==> config.mk <==
export PLATFORM = ihp-sg13g2
export DESIGN_NAME = alu_seq_unit
export DESIGN_NICKNAME = d
export VERILOG_FILES = /design/src/rtl/alu_seq_unit.sv
export SDC_FILE = /design/constraint.sdc
export NUM_CORES = 1
export LEC_CHECK = 0
export ABC_AREA = 1
export BUFFER_PORTS_ARGS = -buffer_cell sg13g2_buf_2
export CORE_MARGIN = 22
export CORE_UTILIZATION = 50
export CTS_CLUSTER_SIZE = 8
export DETAILED_ROUTE_END_ITERATION = 8
export PLACE_DENSITY = 0.86
export SYNTH_ARGS = -nofsm -noshare
export SYNTH_HDL_FRONTEND = slang
export SYNTH_SLANG_ARGS = --single-unit
==> constraint.sdc <==
create_clock -name clk -period 2.45 [get_ports clk]
set_clock_uncertainty 0.15 [all_clocks]
set_input_delay 0.245 -clock clk [delete_from_list [all_inputs] [get_ports clk]]
set_output_delay 0.245 -clock clk [all_outputs]
set_load 0.01 [all_outputs]
==> src/rtl/alu_seq_unit.sv <==
// Registered, valid/ready-handshaked 4-bit ALU with a stored carry flag for
// chaining multi-nibble additions, and a wrapping completed-operation counter.
module alu_seq_unit #(
  parameter int WIDTH = 4,
  parameter int CNT_W = 8
) (
  input  logic             clk,
  input  logic             reset,
  input  logic             in_valid,
  output logic             in_ready,
  input  logic [WIDTH-1:0] A,
  input  logic [WIDTH-1:0] B,
  input  logic             cin,
  input  logic             use_cflag,
  input  logic [1:0]       Op,
  input  logic             l,
  output logic             out_valid,
  input  logic             out_ready,
  output logic [WIDTH-1:0] R,
  output logic             z,
  output logic             c,
  output logic             s,
  output logic             c_flag,
  output logic [CNT_W-1:0] ops_done
);

  typedef enum logic {EMPTY = 1'b0, FULL = 1'b1} state_t;

  localparam logic [WIDTH:0] ONE_EXT = (WIDTH+1)'(1);

  state_t           r_state;
  state_t           w_nextState;
  logic [WIDTH-1:0] r_R;
  logic             r_z;
  logic             r_c;
  logic             r_s;
  logic             r_cFlag;
  logic [CNT_W-1:0] r_opsDone;

  logic             w_accept;
  logic             w_ci;
  logic [WIDTH:0]   w_ciExt;
  logic [WIDTH:0]   w_sum;
  logic [WIDTH-1:0] w_res;
  logic             w_carry;

  assign out_valid = (r_state == FULL);
  assign in_ready  = !out_valid || out_ready;
  assign w_accept  = in_valid && in_ready;

  assign R        = r_R;
  assign z        = r_z;
  assign c        = r_c;
  assign s        = r_s;
  assign c_flag   = r_cFlag;
  assign ops_done = r_opsDone;

  always_ff @(posedge clk or negedge reset) begin
    if (!reset) r_state <= EMPTY;
    else        r_state <= w_nextState;
  end

  always_comb begin
    w_nextState = r_state;
    case (r_state)
      EMPTY:   if (w_accept) w_nextState = FULL;
      FULL:    if (out_ready && !w_accept) w_nextState = EMPTY;
      default: w_nextState = EMPTY;
    endcase
  end

  assign w_ci    = use_cflag ? r_cFlag : cin;
  assign w_ciExt = {{WIDTH{1'b0}}, w_ci};

  // Arithmetic ops share one WIDTH+1 adder; the top bit is the carry-out.
  always_comb begin
    w_sum = '0;
    case (Op)
      2'b00:   w_sum = {1'b0, A} + w_ciExt;
      2'b01:   w_sum = {1'b0, ~A} + ONE_EXT + w_ciExt;
      2'b10:   w_sum = {1'b0, A} + {1'b0, B} + w_ciExt;
      default: w_sum = {1'b0, A} + ONE_EXT + w_ciExt;
    endcase
  end

  always_comb begin
    w_res   = w_sum[WIDTH-1:0];
    w_carry = w_sum[WIDTH];
    if (l) begin
      w_carry = 1'b0;
      case (Op)
        2'b00:   w_res = A & B;
        2'b01:   w_res = A | B;
        2'b10:   w_res = A ^ B;
        default: w_res = ~A;
      endcase
    end
  end

  // Logical ops leave the chain carry untouched so chained adds survive them.
  always_ff @(posedge clk or negedge reset) begin
    if (!reset) begin
      r_R       <= '0;
      r_z       <= 1'b0;
      r_c       <= 1'b0;
      r_s       <= 1'b0;
      r_cFlag   <= 1'b0;
      r_opsDone <= '0;
    end else if (w_accept) begin
      r_R       <= w_res;
      r_z       <= (w_res == '0);
      r_c       <= w_carry;
      r_s       <= w_res[WIDTH-1];
      r_opsDone <= r_opsDone + CNT_W'(1);
      if (!l) r_cFlag <= w_carry;
    end
  end

endmodule

* Word level (Yosys, flattened, before mapping)
Cells that the tools add are included.
Cells by class: add/sub/neg operators 8, equality and inequality tests 2, multiplexer cells 8, bitwise gates (word level) 6, reduce and logical (&&, ||, !) cells 8
Operator list (number):
- $add 5x1->5 | 3
- $pmux 5 s3 | 1
- $pmux 4 s3 | 1
- $add 4x1->5 const B | 2
- $add 8x1->8 const B | 1
- $add 4x1->5 | 1
- $add 4x4->5 | 1
- $and 4x4->4 | 1
- $logic_not 4->1 | 1
- $mux 1 | 4
- $mux 4 | 1
- $not 4->4 | 1
- $or 4x4->4 | 1
- $xor 4x4->4 | 1
- $eq 2x1->1 const B | 1
- $eq 2x2->1 const B | 1
- $logic_and 1x1->1 | 2
- $logic_not 1->1 | 2
- $logic_not 2->1 | 1
- $not 1->1 | 2
- $pmux 1 s2 | 1
- $reduce_and 2->1 | 1
- $logic_or 1x1->1 | 1
Storage, ports and cells: bits in registers 17, input bits 17, output and inout bits 18, word-level logic and storage cells 39

* Longest topological paths before layout
word-level depth 7, depth in mapped cells 14

* Least setup slack after synthesis
OpenSTA, ideal clock, no wires.
kind input -> register, from input out_ready, to register r_opsDone[7] (netlist: ops_done[7]), library setup time 0.123 ns, data arrival time 1.091 ns, required time 2.177 ns, path slack 1.086 ns, stages on the path 9, path buffers 0, cells stage by stage nand2b_2 > nand2_2 > inv_4 > nand3_1 > nor2b_2 > nand3_1 > nor2b_2 > nand2_2 > xnor2_1
Between the ends: longest elaborated chain between the ends 2
Ends and longest elaborated chain:
- start, declared | line 18 | input logic out_ready,
- $logic_or 1x1->1 | line 48 | assign in_ready = !out_valid || out_ready;
- $logic_and 1x1->1 | line 49 | assign w_accept = in_valid && in_ready;
- end signal, assigned | line 114 | r_opsDone <= r_opsDone + CNT_W'(1);
- end, declared | line 38 | logic [CNT_W-1:0] r_opsDone;
Every way passes these cells. A chain may end at the register's enable or synchronous reset.

* Final worst setup path
from register r_cFlag (netlist: c_flag), to register r_cFlag (netlist: c_flag)
Between the ends: longest elaborated chain between the ends 4, elaborated cells between the ends (all ways) 7, those cells by class 4 x add/sub; 3 x mux
Ends and longest elaborated chain:
- start, declared | line 37 | logic r_cFlag;
- start signal, assigned | line 115 | if (!l) r_cFlag <= w_carry;
- $mux 1 (*) | line 72 | assign w_ci = use_cflag ? r_cFlag : cin;
- $add 5x1->5, or another cell as far along | line 82 | default: w_sum = {1'b0, A} + ONE_EXT + w_ciExt;
- $pmux 5 s3 (*) | line 78 | case (Op)
- $mux 1 (*) | line 89 | if (l) begin
Mark *: on every way between the ends. The rest lies on a longest branch, timed or not.

==> impl_metrics.tcl <==
set metrics [dict create \
    outcome "complete, no violations" \
    fin_crit_sh 0.607 \
    rsz0062_at_grt "false" \
    numPortBuffers 34 \
    slew_violations 0 \
    critPathMaxFanout 5 \
    peakVddDrop_mv 2.65 \
    synth_nets 193 \
    drv_fanout 0 \
    grt_overflow 0 \
    setup_viol 0 \
    final_common_cell "nand2_1" \
    cts-resized-gates 0 \
    synth_comb_area_leader "simple AND/OR/NAND/NOR gates" \
    grt_pass1_vias 1256 \
    yosysUniqueCellTypes 22 \
    drc 0 \
    postRouteWirelength_um 4330 \
    num-nets-final 233 \
    vias_per_cell 5.63 \
    drive_gt1_frac 0.215 \
    worstPathArrival_ns 1.39 \
    die_w_um 109 \
    period_needed_ns 1.49 \
    ys_seq_elements 16 \
    p_leak_nw 114 \
    fp.dieH_um 109 \
    area_growth_pct 15.4 \
    ys_warn_count 1 \
    root_buffer "buf_2" \
    cts_buffer_depth 2 \
    cap_violations 0 \
    cts_num_sinks 16 \
    hold_buffers 0 \
    max_freq_mhz 672 \
    drtAntennaViolNets 0 \
    cts_setup_buffers 0 \
    vias 1204 \
    n_antenna_cell 0 \
    wl_per_cell_um 20.2 \
    synth_xor_area_frac 0.0542 \
    cp-start-kind "flip-flop" \
    finalPower_uw 763 \
    cp-end-kind "flip-flop" \
    slew_headroom 0.914 \
    ios 35 \
    synth_compound_area_frac 0.0711 \
    netlist_area_mm2 0.00214 \
    synthMuxAreaShare 0.00931 \
    drt_pre_antenna_iters 4 \
    cts_buffers 5 \
    hpwl_um 3650 \
    antenna_found_initial 0 \
    synthSimpleGateAreaFrac 0.436 \
    track_usage 0.0541 \
    layout_common_cells "59 x nand2_1, 39 x buf_2, 27 x nand3_1" \
    tns_ns 0 \
    path_clk_slew_ns 0.05 \
    grt_max_degree 9 \
    cts_max_level 2 \
    powerDensity_mw_per_mm2 308 \
    fillerInstances 258 \
    grt_first_pass_wirelength_um 7370 \
    core_mm2 0.00419 \
    initial_utilization 0.511 \
    synth_cells 176 \
    initialDrtViolationCount 60 \
    die_area_mm2 0.0120 \
    taps 0 \
    synth.avg_cell_area_um2 12.2 \
    clk_latency_ns 0.17 \
    rrSetupSlack_ns 0.96 \
    ys_seq_area_frac 0.366 \
    critPathKind "flip-flop to flip-flop" \
    finalHoldViolCount 0 \
    required_ns 2.36 \
    cts_tree "done" \
    worstMarginPinSlew_ns 0.217 \
    place.gp.congestion 0.521 \
    hold_path.class "primary input to flip-flop" \
    std_cell_rows 17 \
]
[synth_stat cells]
master | n | area share
nand2b_1 | 3 | 0.013
inv_4 | 1 | 0.0051
dfrbpq_1 | 16 | 0.37
nand2_1 | 59 | 0.20
xnor2_1 | 4 | 0.027
nand4_1 | 4 | 0.020
mux2_2 | 1 | 0.0093
xor2_1 | 4 | 0.027
buf_8 | 1 | 0.011
o21ai_1 | 4 | 0.017
nand2_2 | 2 | 0.010
nand2b_2 | 1 | 0.0068
buf_1 | 2 | 0.0068
nand3_1 | 27 | 0.11
inv_1 | 16 | 0.041
a22oi_1 | 1 | 0.0051
nor3_1 | 1 | 0.0042
nor2_1 | 14 | 0.047
a21oi_1 | 10 | 0.042
nor2b_1 | 2 | 0.0085
nor2b_2 | 2 | 0.012
a221oi_1 | 1 | 0.0068
[through the flow]
| stage | utilization | setup slack [ns] | hold WS, ns | instances | cell area, um2 |
|---|---|---|---|---|---|
| after floorplan | - | 1.09 | 0.135 | 176 | 2140 |
| after global placement | 0.579 | 0.909 | 0.118 | 209 | 2430 |
| after detailed placement | 0.579 | 0.851 | 0.133 | 209 | 2430 |
| after CTS | 0.590 | 0.965 | 0.0862 | 214 | 2470 |
| after global routing | 0.590 | 0.790 | 0.0733 | 214 | 2470 |
| final | 0.590 | 0.962 | 0.0897 | 214 | 2470 |
[registers in the layout (all words and copies together), names as in the netlist]
| signal | flops |
|---|---|
| ops_done | 8 |
| c_flag | 1 |
| out_valid | 1 |
| z | 1 |
| s | 1 |
| R | 3 |
| c | 1 |
[layout make-up]
type	instances	area, um2	share of cell area
flip-flops and latches	16	784	0.317
inverters	17	98.0	0.0396
multi-input cells	140	1220	0.494
clock buffers	5	45.4	0.0183
repair buffers	36	323	0.131
[report_power, final]
group | internal, mW | switching, mW | total [mW]
logic | 0.0955 | 0.0999 | 0.195
clock network | 0.0403 | 0.0533 | 0.0937
registers | 0.440 | 0.0340 | 0.474
[final timing paths]
check                           startpoint           to  depth (start not counted)
worst min register to register           c            c                          2
min in group asynchronous            reset  ops_done[5]                          2
worst max-delay path                c_flag       c_flag                         12
max in group asynchronous            reset         R[1]                          2
worst max register to register      c_flag       c_flag                         12
worst min-delay path              in_valid    out_valid                          2
[logic make-up after synthesis]
family,count (synthesis)
multiplexers,1
XOR/XNOR,8
buffers and inverters,20
AND/OR/NAND/NOR,115
AO/OA/AOI/OAI,16
flip-flops,16
[metal layers]
metal	up-vias	global-route usage	wire length [um]
Metal3	24	0.0797	1830
Metal5	-	0	0
Metal2	522	0.145	2410
Metal1	658	-	-
Metal4	0	0	86
[worst max-delay path: stages, from the launching register on]
cell,delay (ns)
dfrbpq_1,0.21
nand2_1,0.14
nand2_1,0.11
nand2_1,0.09
nand2_1,0.08
nand2_1,0.10
nand3_1,0.08
nand2_1,0.08
nand2_1,0.04
nand3_1,0.06
nand2_1,0.05
nand3_1,0.12
nand2_1,0.05
Note: power is estimated with default switching activity, not from simulation.
